[config.mk]
export PLATFORM = asap7
export DESIGN_NAME = ifetch_queue
export DESIGN_NICKNAME = d
export VERILOG_FILES = /design/src/rtl/mips_pkg.sv /design/src/rtl/ifq_fifo.sv /design/src/rtl/ifetch_queue.sv
export SDC_FILE = /design/constraint.sdc
export NUM_CORES = 1
export LEC_CHECK = 0
export ABC_AREA = 1
export BUFFER_PORTS_ARGS = -buffer_cell BUFx2_ASAP7_75t_R
export CELL_PAD_IN_SITES_DETAIL_PLACEMENT = 1
export CELL_PAD_IN_SITES_GLOBAL_PLACEMENT = 1
export CORE_ASPECT_RATIO = 1.2
export CORE_MARGIN = 3
export CORE_UTILIZATION = 30
export CORNER = WC
export DETAILED_ROUTE_END_ITERATION = 8
export GPL_ROUTABILITY_DRIVEN = 0
export HOLD_SLACK_MARGIN = 3.0
export PLACE_DENSITY = 0.69
export SYNTH_ARGS = -nofsm -noshare
export SYNTH_HDL_FRONTEND = slang
export SYNTH_SLANG_ARGS = --single-unit
[constraint.sdc]
# times in ps, capacitances in fF
create_clock -name clk -period 640 [get_ports clk]
set_input_delay 128 -clock clk [delete_from_list [all_inputs] [get_ports clk]]
set_output_delay 128 -clock clk [all_outputs]
set_load 5 [all_outputs]
[src/rtl/mips_pkg.sv]
// Shared types and constants for the MIPS front end.
package mips_pkg;

  localparam logic [31:0] NOP_INST         = 32'h0000_0000;
  localparam logic [31:0] DEFAULT_RESET_PC = 32'h0000_0000;

  typedef enum logic [1:0] {
    IDLE    = 2'd0,
    WAIT    = 2'd1,
    DISCARD = 2'd2
  } ifq_state_t;

  typedef struct packed {
    logic [31:0] pc;
    logic [31:0] inst;
  } ifq_entry_t;

endpackage

[src/rtl/ifq_fifo.sv]
// Prefetch queue storage: DEPTH-entry FIFO of {pc, inst}; flush beats push/pop.
module ifq_fifo
  import mips_pkg::*;
#(
  parameter int unsigned DEPTH = 4
) (
  input  logic                       clk,
  input  logic                       rst,
  input  logic                       flush,
  input  logic                       push,
  input  logic                       pop,
  input  ifq_entry_t                 push_data,
  output logic [$clog2(DEPTH):0]     count,
  output ifq_entry_t                 head
);

  localparam int unsigned AW = $clog2(DEPTH);
  localparam int unsigned CW = AW + 1;

  ifq_entry_t          mem_q [DEPTH];
  logic [AW-1:0]       rd_ptr_q;
  logic [AW-1:0]       wr_ptr_q;
  logic [CW-1:0]       count_q;

  // Entry storage; a flushed push is simply never written.
  always_ff @(posedge clk) begin
    if (push && !flush) begin
      mem_q[wr_ptr_q] <= push_data;
    end
  end

  // Pointers and occupancy; pointers wrap naturally because DEPTH is a power of two.
  always_ff @(posedge clk) begin
    if (rst || flush) begin
      rd_ptr_q <= '0;
      wr_ptr_q <= '0;
      count_q  <= '0;
    end else begin
      if (push) wr_ptr_q <= wr_ptr_q + AW'(1);
      if (pop)  rd_ptr_q <= rd_ptr_q + AW'(1);
      count_q <= count_q + CW'(push) - CW'(pop);
    end
  end

  assign count = count_q;
  assign head  = mem_q[rd_ptr_q];

endmodule

[src/rtl/ifetch_queue.sv]
// Instruction fetch unit with prefetch queue feeding decode.
// Optional feature macro IFQ_BYPASS_EN: forwards a zero-wait response straight
// to decode when the queue is empty.
module ifetch_queue
  import mips_pkg::*;
#(
  parameter int unsigned DEPTH    = 4,
  parameter logic [31:0] RESET_PC = DEFAULT_RESET_PC
) (
  input  logic        clk,
  input  logic        rst,
  output logic        imem_req,
  output logic [31:0] imem_addr,
  input  logic        imem_ack,
  input  logic [31:0] imem_rdata,
  input  logic        redirect,
  input  logic [31:0] redirect_pc,
  output logic        d_valid,
  input  logic        d_ready,
  output logic [31:0] d_inst,
  output logic [31:0] d_pc
);

  localparam int unsigned CW      = $clog2(DEPTH) + 1;
  localparam logic [CW-1:0] DEPTH_C = CW'(DEPTH);

  ifq_state_t    state_q, state_d;
  logic [31:0]   fetch_pc_q, fetch_pc_d;
  logic [31:0]   addr_q, addr_d;
  logic [31:0]   pc_inc;
  logic [CW-1:0] count;
  logic [CW-1:0] count_next;
  ifq_entry_t    head;
  ifq_entry_t    push_data;
  logic          ack_wait;
  logic          byp;
  logic          deq;
  logic          push;
  logic          pop;
  logic          room;

  ifq_fifo #(.DEPTH(DEPTH)) u_fifo (
    .clk       (clk),
    .rst       (rst),
    .flush     (redirect),
    .push      (push),
    .pop       (pop),
    .push_data (push_data),
    .count     (count),
    .head      (head)
  );

  assign ack_wait = (state_q == WAIT) && imem_ack;
  assign pc_inc   = fetch_pc_q + 32'd4;

`ifdef IFQ_BYPASS_EN
  assign byp = (count == '0) && ack_wait && !redirect;
`else
  assign byp = 1'b0;
`endif

  // Decode-side view of the queue head (or the bypassed response).
  assign d_valid = !redirect && ((count != '0) || byp);
  assign d_inst  = !d_valid ? NOP_INST : (byp ? imem_rdata : head.inst);
  assign d_pc    = !d_valid ? 32'h0    : (byp ? fetch_pc_q : head.pc);

  // Queue traffic; a consumed bypass entry never touches the FIFO.
  assign deq        = d_valid && d_ready;
  assign push       = ack_wait && !redirect && !(byp && d_ready);
  assign pop        = deq && !byp;
  assign push_data  = '{pc: fetch_pc_q, inst: imem_rdata};
  assign count_next = count + CW'(push) - CW'(pop);
  assign room       = count_next < DEPTH_C;

  // Next-state, fetch PC and request address.
  always_comb begin
    state_d    = state_q;
    fetch_pc_d = fetch_pc_q;
    addr_d     = addr_q;
    if (redirect) begin
      fetch_pc_d = {redirect_pc[31:2], 2'b00};
    end
    case (state_q)
      IDLE: begin
        if (!redirect && room) begin
          state_d = WAIT;
          addr_d  = fetch_pc_q;
        end
      end
      WAIT: begin
        if (redirect) begin
          state_d = imem_ack ? IDLE : DISCARD;
        end else if (imem_ack) begin
          fetch_pc_d = pc_inc;
          if (room) begin
            addr_d = pc_inc;
          end else begin
            state_d = IDLE;
          end
        end
      end
      DISCARD: begin
        if (imem_ack) begin
          state_d = IDLE;
        end
      end
      default: state_d = IDLE;
    endcase
  end

  // State, fetch PC and request address registers.
  always_ff @(posedge clk) begin
    if (rst) begin
      state_q    <= IDLE;
      fetch_pc_q <= RESET_PC;
      addr_q     <= RESET_PC;
    end else begin
      state_q    <= state_d;
      fetch_pc_q <= fetch_pc_d;
      addr_q     <= addr_d;
    end
  end

  assign imem_req  = (state_q != IDLE);
  assign imem_addr = addr_q;

endmodule

Word-level counts from Yosys, hierarchy flattened

Memories as Yosys holds them, arrays and structs flattened. A register that Yosys moved wholly into a read port is not among the register bits.
Index checks and enable logic that the tools add are counted.

Word-level logic and storage cells: 58
Output and inout bits: 98
Memories kept: 1
Register bits: 73
Input port bits: 69
RAM bits: 256

Muxes and demuxes: 22
$lt $le $gt $ge: 1
Equal/unequal tests: 9
Add/sub/neg operators: 5
Reduce and logical (&&, ||, !) cells: 14

Memory list:

| memory       | words | bits a word | read ports | clocked after memory_dff | write ports | line           | source |
|---|---|---|---|---|---|---|---|
| u_fifo.mem_q | 4     | 64          | 1          | 1                        | 1           | ifq_fifo.sv:20 | `ifq_entry_t mem_q [DEPTH];` |

Operators by type and width:

| cell                                                            | number |
|---|---|
| 32-bit two-way mux                                              | 10 |
| 32-bit one-hot mux with 2 select lines                          | 1 |
| 32-bit by 3-bit adder with 32-bit output, second input constant | 1 |
| 2-bit two-way mux                                               | 8 |
| 2-bit != test, second input constant                            | 5 |
| 1-bit logical AND                                               | 6 |
| 3-bit != test, second input constant                            | 2 |
| 2-bit one-hot mux with 3 select lines                           | 1 |
| 5-bit AND reduction                                             | 1 |
| 2-bit by 1-bit adder with 2-bit output, second input constant   | 2 |
| 4-bit AND reduction                                             | 1 |
| 2-bit nonzero test                                              | 2 |
| 3-bit by 1-bit adder with 3-bit output                          | 1 |
| 3-bit less-than comparator, second input constant               | 1 |
| 3-bit nonzero test                                              | 1 |
| 3-bit by 1-bit subtractor with 3-bit output                     | 1 |
| 2-bit by 1-bit == test with 1-bit output, second input constant | 1 |
| 2-bit == test, second input constant                            | 1 |
| 2-bit logical NOT                                               | 1 |
| 1-bit two-way mux                                               | 2 |
| 1-bit logical NOT                                               | 1 |
| 1-bit logical OR                                                | 1 |

Logic depth before layout (Yosys ltp)

Gate-level depths: netlist of run 1.

Word-level depth: 10
Depth in mapped cells: 13
Mapped depth without buffers: 11

Hierarchy

A second synthesis of run 1 with hierarchy kept.

Cell total of the unflattened synthesis: 2016
Area total of the unflattened synthesis: 253.488 sq um

Modules (own cells, without submodules):

| module       | instances | sequential area each (sq um) | area an instance (sq um) | cells an instance |
|---|---|---|---|---|
| ifq_fifo     | 1         | 77.274                       | 183.037                  | 1393 |
| ifetch_queue | 1         | 19.246                       | 70.451                   | 623 |

Worst setup path before layout of run 1

OpenSTA, ideal clock, no wires.

Path kind: reg-to-reg
From: register u_fifo.count_q[1] (netlist: u_fifo.count[1])
To: register addr_q[14] (netlist: imem_addr[14])
Path buffers: 2
Required time: 611.8 ps
Stages on the path, launching flop included: 14
Data arrival time: 540.8 ps
Slack: 71.0 ps
Period minus slack after synthesis: 569.0 ps
Setup time: 28.2 ps
Path through: DFFHQNx1 -> AND2x2 -> AO21x1 -> BUFx2 -> NOR2x1 -> XOR2x2 -> NOR2x1 -> FAx1 -> XOR2x2 -> NOR2x2 -> INVx2 -> BUFx4f -> AO21x1 -> OA21x2

Word-level cells in the longest chain between the ends: 8
Elaborated cells between the ends (all ways): 10
Those cells by class: 2 x add/sub; 1 x order compare; 2 x eq/ne; 5 x reduce/logical

Ends and longest elaborated chain:

| element                                                                        | line                | source |
|---|---|---|
| start, declared                                                                | ifq_fifo.sv:23      | `logic [CW-1:0] count_q;` |
| start signal, assigned                                                         | ifq_fifo.sv:41      | `count_q <= count_q + CW'(push) - CW'(pop);` |
| branches (longest 3 deep; another with 3-bit by 1-bit adder with 3-bit output) | --                  |  |
| 3-bit by 1-bit subtractor with 3-bit output *                                  | ifetch_queue.sv:72  | `assign count_next = count + CW'(push) - CW'(pop);` |
| 3-bit less-than comparator *                                                   | ifetch_queue.sv:73  | `assign room = count_next < DEPTH_C;` |
| 1-bit logical AND                                                              | ifetch_queue.sv:85  | `if (!redirect && room) begin` |
| 2-bit != test (no line)                                                        | --                  |  |
| 5-bit AND reduction (no line) *                                                | --                  |  |
| end signal, assigned                                                           | ifetch_queue.sv:120 | `addr_q <= addr_d;` |
| end, declared                                                                  | ifetch_queue.sv:29  | `logic [31:0] addr_q, addr_d;` |

Every way passes the cells marked *.
A chain may end at the register's enable or synchronous reset.

==> results of run 1 <==
registers in the layout, summed over array words and instances (netlist names), named ones only:
| signal | flops |
|---|---|
| u_fifo.count | 3 |
| fetch_pc_q | 32 |
| state_q | 2 |
| u_fifo.wr_ptr_q | 2 |
| u_fifo.rd_ptr_q | 2 |
| imem_addr | 32 |
| u_fifo.mem_q | 256 |
per-stage QoR:
step	total power (W)	worst slack (ps)	instance area, um2
after floorplan	0.000780	71.0	229
after global placement	0.000809	24.5	240
after detailed placement	0.000812	14.2	240
after CTS	0.00119	0.648	251
after global routing	0.00122	-2.43	253
final	0.00119	14.7	253
repair_timing:
action                                  CTS  global route
gates resized for setup                  26            50
endpoints found under the setup margin   64            60
cloned                                    2             4
hold endpoints to repair                  0             0
setup buffers                             6             1
pin swaps                                 0             4
placed cells by master (no fill, tap or decap), types with 2 or more instances in the layout:
master,netlist,final
AND2x2,40,40
AND3x1,18,18
AND3x4,4,4
AND4x1,3,3
AO21x1,578,576
AO21x2,0,2
AOI21x1,93,93
BUFx10,0,4
BUFx12f,20,5
BUFx16f,0,21
BUFx2,78,150
BUFx24,0,2
BUFx3,30,46
BUFx4f,2,4
BUFx5,0,6
BUFx6f,10,20
BUFx8,0,7
DFFHQNx1,331,329
DFFHQNx3,0,2
INVx1,83,79
INVx2,3,5
INVx4,0,2
INVx6,0,2
NAND2x1,28,28
NAND3x1,13,13
NAND3x2,2,2
NOR2x1,304,304
NOR2x2,4,4
OA21x2,75,75
OAI21x1,16,16
OR3x1,7,7
XOR2x2,16,16
cell families (layout without fill, tap and decap cells):
family | count (synthesis) | count (layout) | synth area share
DFF | 331 | 331 | 0.421
AOI/OAI and AO/OA | 763 | 763 | 0.310
buffers and inverters | 227 | 355 | 0.0835
and+or+nand+nor | 428 | 428 | 0.173
adders and majority gates | 1 | 1 | 0.000891
xor gates and xnor gates | 16 | 16 | 0.0112
routing by layer:
layer / up-vias / wire (um) / track usage
M1: 6124 / - / -
M2: 8653 / 2340 / 0.132
M3: 589 / 2800 / 0.120
M4: 111 / 555 / 0.0228
M5: 0 / 164 / 0.0123
M6: 0 / 0 / 0
M7: - / 0 / 0
critical path, stage by stage, from the launching register on:
cell and delay [ps]:
DFFHQNx3 110, BUFx6f 42, BUFx12f 37, AO21x1 51, AO21x1 37, AOI21x1 21, BUFx3 39
cell type report:
type / count / area, um2
fill: 4126 / 502
multi-input combinational: 1208 / 114
sequential: 331 / 96.6
timing repair buffer: 232 / 21.6
clock buffer: 33 / 8.43
tap: 278 / 8.11
inverter: 87 / 4.05
clock inverter: 2 / 0.233
timing repair inverter: 1 / 0.0875
power by group through the flow:
stage,registers (W),clock network [W],logic (W)
finish,0.000588,0.000389,0.000208
global route,0.000591,0.000410,0.000219
CTS,0.000589,0.000395,0.000210
detailed placement,0.000604,0,0.000208
global placement,0.000603,0,0.000205
floorplan,0.000600,0,0.000180
final timing paths:
check	endpoint	slack [ps]	depth (start not counted)
setup / recovery	d_inst[28]	15	6
hold reg to reg	imem_addr[16]	100	2
setup reg to reg	imem_addr[26]	55	11
hold / removal	state_q[1]	34	2
==> results.md, run 1 <==
* Cell count after synthesis at approximately 1800
* VDD IR max at around 1800 uV
* Ys flop type: DFFHQNx1
* Hold_sp: rst
* Die height at about 36 um
* Post-Syn Area at 229 um2
* Worst slew pin tran at 267 ps
* Area of the die at 1130 um2
* CTS Buffer Depth at 3
* Die extent in x at 31.2 um
* Final Max Tran Viols at 0
* CTS clk-pin slew, worst paths at between 20 and 25 ps
* Synth warnings at 1
* Final Hold Viols at 0
* Post-DP HPWL at 3980 um
* Asr flop ratio synth at 0
* DR WL/cell at between 2 and 3 um
* Net Sw Power at between 0.0002 and 0.0003 W
* Clock share of power at 0.328
* Initial Util at 0.304
* Sw frac at 0.251
* Layout area overhead at 10.2%
* Reg-to-Reg Start: u_fifo.count[2]
* RSZ-0062 raised after global routing: true
* Largest area contributor in the netlist: DFFHQNx1
* Wirelength, routed at between 5000 and 6000 um
* Util after Layout at 0.335
* Mean Syn Cell Area at approximately 0.13 um2
* Final hold slack at around 34 ps
* Count leader, synth: AO21x1
* Core Region at 754 um2
* First-pass GRT wire length at 8610 um
* Final ANT Viol Nets at 0
* Hold WC Path Type: input port to flop
* Layout Skew at ~12 ps
* Synth top area cells: DFFHQNx1 (42%), AO21x1 (22%), NOR2x1 (12%), AOI21x1 (4.7%), OA21x2 (3.3%)
* GR Util All Layers at 0.0591
* Power Dens Cells at 4690 nW/um2
* Synth Register Bits at 331
* Top cell type's share of synthesized area at 0.421
* IO Count at 167
* Post-DR vias/cell at 7.13
* Seq pwr share at 0.496
* Leakage power total at 3390 nW
* Crit Path Class: flop to output port
* Max Cap Viol at 0
* Setup TNS at 0 ps
* WP data required at 512 ps
* Cell variety after synth at 31
* Register area share after synthesis at 0.421
* Commonest cells post-synth: AO21x1 (578), DFFHQNx1 (331), NOR2x1 (304)
* Final min period at 625 ps
* H-tree Lvls at 1
* Via count at between 15000 and 20000
* Worst-Skew Late Latency at 130 ps
* Post-Place Cells at 2124
* DRT Pass-1 Iters at 4
* Comb power frac at 0.176
* Synth Net Count at 1836
* Fmax at 1600 MHz
* PortBufs at 164
* CTS tree: built
* Remaining routing DRC violations at 0
* Core Rows at 111
* CP endpoint kind: output port
* N_diodes at 0
* Internal power at 0.000885 W
* CP arrival at 497 ps
* Root Buffer: BUFx8
* Cts hold-fix bufs at 0
* Crit-path max FO at 58
* Critical path startpoint category: flop
* Fin cells at around 2200
* Final Cycle Share at 0.977
* NumNets Final at 1951
* Total grt overflow at 0
* Slew HR at 0.167
* Final Setup Violations at 0
* Vias in the first global route at 15100
* Status: finished, final reports clean
* Layout cell share with drive strength beyond 1 at 0.225
* Initial drt markers at 271
* CTS Buf Count at 20
* Largest net degree at the start of global routing at 65
* CTS Sinks at 331
Power figures use the tool's default switching activity.
==> run 2: changes to the inputs <==
Settings changed: BUFFER_PORTS_ARGS -buffer_cell BUFx2_ASAP7_75t_R to -buffer_cell BUFx3_ASAP7_75t_R, CORE_MARGIN 3 to default, GPL_TIMING_DRIVEN from default to 0.
==> results.md, run 2 (synthesized netlist as in run 1, its figures left out) <==
* Status: finished, final reports clean
* Reg2reg end: imem_addr[29]
* Die extent in x at between 20 and 30 um
* Largest reg by FF count: u_fifo.mem_q
* Comb power frac at 0.183
* Core Region at around 750 um2
* Initial Util at 0.304
* Max reg flops at 256
* Setup TNS at 0 ps
* Slew HR at 0.547
* Clock share of power at 0.328
* Fmax at ~1600 MHz
* Die height at 32.3 um
* Area of the die at about 880 um2
* Crit-path max FO at 10
* DRT Pass-1 Iters at 4
* GR Util All Layers at 0.0820
* Initial drt markers at 270
* Worst slew pin tran at 145 ps
* Power Dens Cells at 4590 nW/um2
* Top cell by count, worst path: BUFx2
* CTS Buffer Depth at 3
* Internal power at 0.000897 W
* Total grt overflow at 0
* First-pass GRT wire length at 9060 um
* CP endpoint kind: output port
* PortBufs at 164
* Largest net degree at the start of global routing at 22
* Crit Path Class: flop to output port
* N_diodes at 0
* Seq pwr share at 0.489
* CTS clk-pin slew, worst paths at approximately 23 ps
* CTS Sinks at around 330
* Remaining routing DRC violations at 0
* WP data required at roughly 500 ps
* Commonest cells after routing, fill and taps aside: AO21x1 (578), DFFHQNx1 (331), NOR2x1 (304), BUFx3 (206), AOI21x1 (93)
* Post-DP HPWL at 4400 um
* Final Hold Viols at 0
* RSZ-0062 raised after global routing: true
* Final min period at just over 600 ps
* Post-DR vias/cell at 7.23
* Vias in the first global route at 15800
* Final Cycle Share at 0.962
* CTS Buf Count at 21
* Critical path startpoint category: flop
* Net Sw Power at 0.000300 W
* Sw frac at 0.250
* H-tree Lvls at 1
* Final ANT Viol Nets at 0
* Design area at 262 um2
* Hold WC Path Type: input port to flop
* Hold_sp: redirect_pc[2]
* Final Setup Violations at 0
* VDD IR max at 1800 uV
* Final Max Tran Viols at 0
* Crit path largest cell delay at a little under 90 ps
* Hold path endpoint: fetch_pc_q[2]
* Layout cell share with drive strength beyond 1 at 0.250
* Hold depth at 3
* CP arrival at ~500 ps
* IO Count at 167
* DR WL/cell at 2.72 um
* Root Buffer: BUFx8
* Leakage power total at between 3000 and 4000 nW
* Wirelength, routed at 6110 um
* Area after DPL at 252 um2
* Layout area overhead at 14.2%
* Worst-Skew Late Latency at roughly 130 ps
* Via count at 16200
* NumNets Final at 2024
* CTS tree: built
* Worst Reg-to-Reg Cells at 13
* Critical-path cell list: INVx1 > BUFx2 > BUFx2 > AO21x1 > AOI21x1 > BUFx3
* Layout Skew at 14.4 ps
* Max stage delay cell, worst path: DFFHQNx1
* Max Cap Viol at 0
* Reg-to-Reg Start: u_fifo.count[2]
* R2R Setup Slk at approximately 29 ps
* Most common cell after layout, fill and taps aside: AO21x1
* Core Rows at 111
==> run 2: cell count changes in the layout (fill, tap and decap cells not counted), moves of 3 or more <==
cell	change
BUFx12f	+19
BUFx16f	-3
BUFx2	-89
BUFx3	+160
BUFx4f	+3
BUFx5	-6
BUFx6f	-8
BUFx8	-4
INVx1	+3
==> run 2: critical path: cells and delay by family, from the launching register on <==
family | cells | cell delay, ps
flops | 1 | 87
compound gates | 2 | 73
buf+inv | 4 | 193
==> run 2: power groups by stage <==
stage                     registers [W]  clock network [W]  logic (W)
after global routing           0.000590           0.000412   0.000231
final                          0.000588           0.000394   0.000219
after floorplan                0.000600                  0   0.000180
after CTS                      0.000588           0.000398   0.000220
after global placement         0.000602                  0   0.000217
after detailed placement       0.000603                  0   0.000219
==> run 2: repair_timing <==
item,4_1_cts,5_1_grt
setup buffers,1,0
endpoints found under the setup margin,58,63
hold endpoints to repair,0,0
hold buffers,0,0
gates resized for setup,22,15
cloned,0,0
==> run 2: area by class of cell <==
| cell class | instances | area [um2] |
|---|---|---|
| tap | 278 | 8.11 |
| clock buffer | 32 | 8.53 |
| timing repair buffer | 165 | 14.4 |
| multi-input combinational | 1208 | 114 |
| inverter | 87 | 3.89 |
| buffer | 140 | 16.4 |
| sequential | 331 | 96.5 |
| clock inverter | 3 | 0.292 |
| fill | 4241 | 492 |
==> run 2: worst max-delay path by stage <==
stage | endpoint | from | slack [ps]
6_report | d_pc[16] | flop | 24
5_1_grt | d_pc[26] | flop | 0.1
4_1_cts | d_pc[2] | flop | 0.07
3_5_place_dp | imem_addr[18] | redirect | -10
3_3_place_gp | imem_addr[17] | redirect | -12
2_1_floorplan | imem_addr[14] | u_fifo.count[1] | 71
==> run 2: through the flow <==
stage,hold slack (ps),power [W],utilization,cells,setup WS (ps)
floorplan,95.1,0.000780,-,1766,71.0
global placement,99.5,0.000819,0.334,2208,-11.6
detailed placement,100,0.000822,0.334,2208,-10.4
CTS,25.5,0.00121,0.346,2244,0.0668
global route,22.7,0.00123,0.347,2244,0.131
finish,31.8,0.00120,0.347,2244,24.4
==> run 2: metal layers <==
metal / track usage / part of all wire / vias to the layer above / wire [um]
M7: 0 / 0 / - / 0
M4: 0.0140 / 0.061 / 121 / 375
M6: 0 / 0 / 0 / 0
M3: 0.177 / 0.51 / 678 / 3090
M1: - / - / 6269 / -
M2: 0.189 / 0.40 / 9145 / 2470
M5: 0.0153 / 0.029 / 0 / 176
==> run 3: changes to the inputs <==
Settings changed: CELL_PAD_IN_SITES_DETAIL_PLACEMENT 1 to default, CELL_PAD_IN_SITES_GLOBAL_PLACEMENT 1 to default, MAX_ROUTING_LAYER from default to M5, PLACE_DENSITY 0.69 to 0.6.
==> results.md, run 3 (synthesized netlist as in run 1, its figures left out) <==
* Initial drt markers at 269
* DR WL/cell at about 2.6 um
* DP Worst Slack at -7.97 ps
* Via count at 16200
* Fmax at roughly 1600 MHz
* Hold WC Path Type: input port to flop
* CTS tree: built
* Max Cap Viol at 0
* Initial Util at 0.304
* Largest net degree at the start of global routing at 23
* CP arrival at 488 ps
* Worst slew pin tran at 148 ps
* Hold_sp: imem_rdata[0]
* Max reg flops at 256
* CTS Sinks at roughly 330
* Leakage power total at 3700 nW
* Post-DR vias/cell at approximately 7.2
* Final Cycle Share at 0.963
* Die extent in x at 27.2 um
* CP endpoint: d_pc[21]
* Core Region at 754 um2
* Fillers at 3454
* Commonest cells after routing, fill and taps aside: AO21x1 (578), DFFHQNx1 (331), NOR2x1 (304), BUFx3 (203), AOI21x1 (93)
* CTS Buffer Depth at 3
* Final Setup Violations at 0
* Final Max Tran Viols at 0
* Most common cell after layout, fill and taps aside: AO21x1
* Largest reg by FF count: u_fifo.mem_q
* Post-route setup slack at 23.8 ps
* Die height at 32.3 um
* Reg2reg end: imem_addr[18]
* CTS clk-pin slew, worst paths at between 20 and 25 ps
* NumNets Final at 2030
* Layout Skew at approximately 13 ps
* WP data required at 512 ps
* IO Count at 167
* Worst Reg-to-Reg Cells at 11
* Power Dens Cells at about 4500 nW/um2
* CP endpoint kind: output port
* Remaining routing DRC violations at 0
* Final ANT Viol Nets at 0
* R2R Setup Slk at 35 ps
* Layout cell share with drive strength beyond 1 at 0.253
* Slew HR at 0.539
* Worst-Skew Late Latency at 131 ps
* Root Buffer: BUFx8
* Cts hold-fix bufs at 0
* RSZ-0062 raised after global routing: false
* Setup TNS at 0 ps
* Final Hold Viols at 0
* Reg-to-Reg Start: u_fifo.count[2]
* Area of the die at 879 um2
* Final hold slack at 33.4 ps
* Post-DP HPWL at 4200 um
* Crit-path max FO at 10
* Wirelength, routed at between 5000 and 6000 um
* Status: finished, final reports clean
* CTS Buf Count at 20
* Final min period at 616 ps
* Total power draw at roughly 0.0012 W
* First-pass GRT wire length at 8560 um
* Total grt overflow at 0
* DRT Pass-1 Iters at 4
* H-tree Lvls at 1
* N_diodes at 0
* Crit Path Class: flop to output port
* PortBufs at 164
* Util after Layout at 0.347
* Layout area overhead at 14.0%
* GR Util All Layers at 0.101
* Core Rows at around 110
* VDD IR max at 1890 uV
* Vias in the first global route at 14800
* Critical path startpoint category: flop
## run 3: layout make-up
type | count | area, um2 | area share
clock inverters | 3 | 0.262 | 0.00100
flip-flops and latches | 331 | 96.5 | 0.369
inverters | 87 | 3.89 | 0.0149
multi-input cells | 1208 | 114 | 0.435
well taps | 278 | 8.11 | 0.0310
clock buffers | 33 | 8.34 | 0.0319
plain buffers | 139 | 15.7 | 0.0599
repair buffers | 173 | 15.0 | 0.0574
## run 3: routing by layer
layer	GRT usage	wire length [um]	vias to the layer above
M1	-	-	6283
M2	0.184	2370	8941
M6	-	0	0
M5	0.0146	173	0
M3	0.162	2840	834
M7	-	0	-
M4	0.0164	450	109
## run 3: worst min-delay path by stage
stage	to	slack, ps	cells after the start
6_report	u_fifo.mem_q[2][0]	33	2
5_1_grt	u_fifo.mem_q[2][0]	24	2
3_3_place_gp	imem_addr[16]	99	2
2_1_floorplan	imem_addr[16]	95	2
4_1_cts	u_fifo.mem_q[3][18]	27	2
3_5_place_dp	imem_addr[27]	99	2
## run 3: timing repair
action / 4_1_cts / 5_1_grt
gates resized for setup: 18 / 7
endpoints found under the setup margin: 52 / 48
cloned: 0 / 1
pin swaps: 0 / 0
setup buffers: 1 / 7
endpoints found under the hold margin: 0 / 0
## run 3: stage by stage
step	area [um2]	cells
2_1_floorplan	229	1766
4_1_cts	261	2245
3_5_place_dp	252	2208
5_1_grt	261	2252
3_3_place_gp	252	2208
6_report	261	2252
## run 3: worst max-delay path: stages, from the launching register on
cell      delay (ps)
DFFHQNx1          86
BUFx2             62
BUFx2             62
AO21x1            41
AO21x1            35
AOI21x1           27
BUFx3             44
## run 3: power by group
group	total (W)	switching (W)	internal, W
Sequential	0.000587	0.0000289	0.000557
Clock	0.000383	0.000170	0.000213
Combinational	0.000218	0.0000974	0.000118
Total	0.00119	0.000296	0.000889
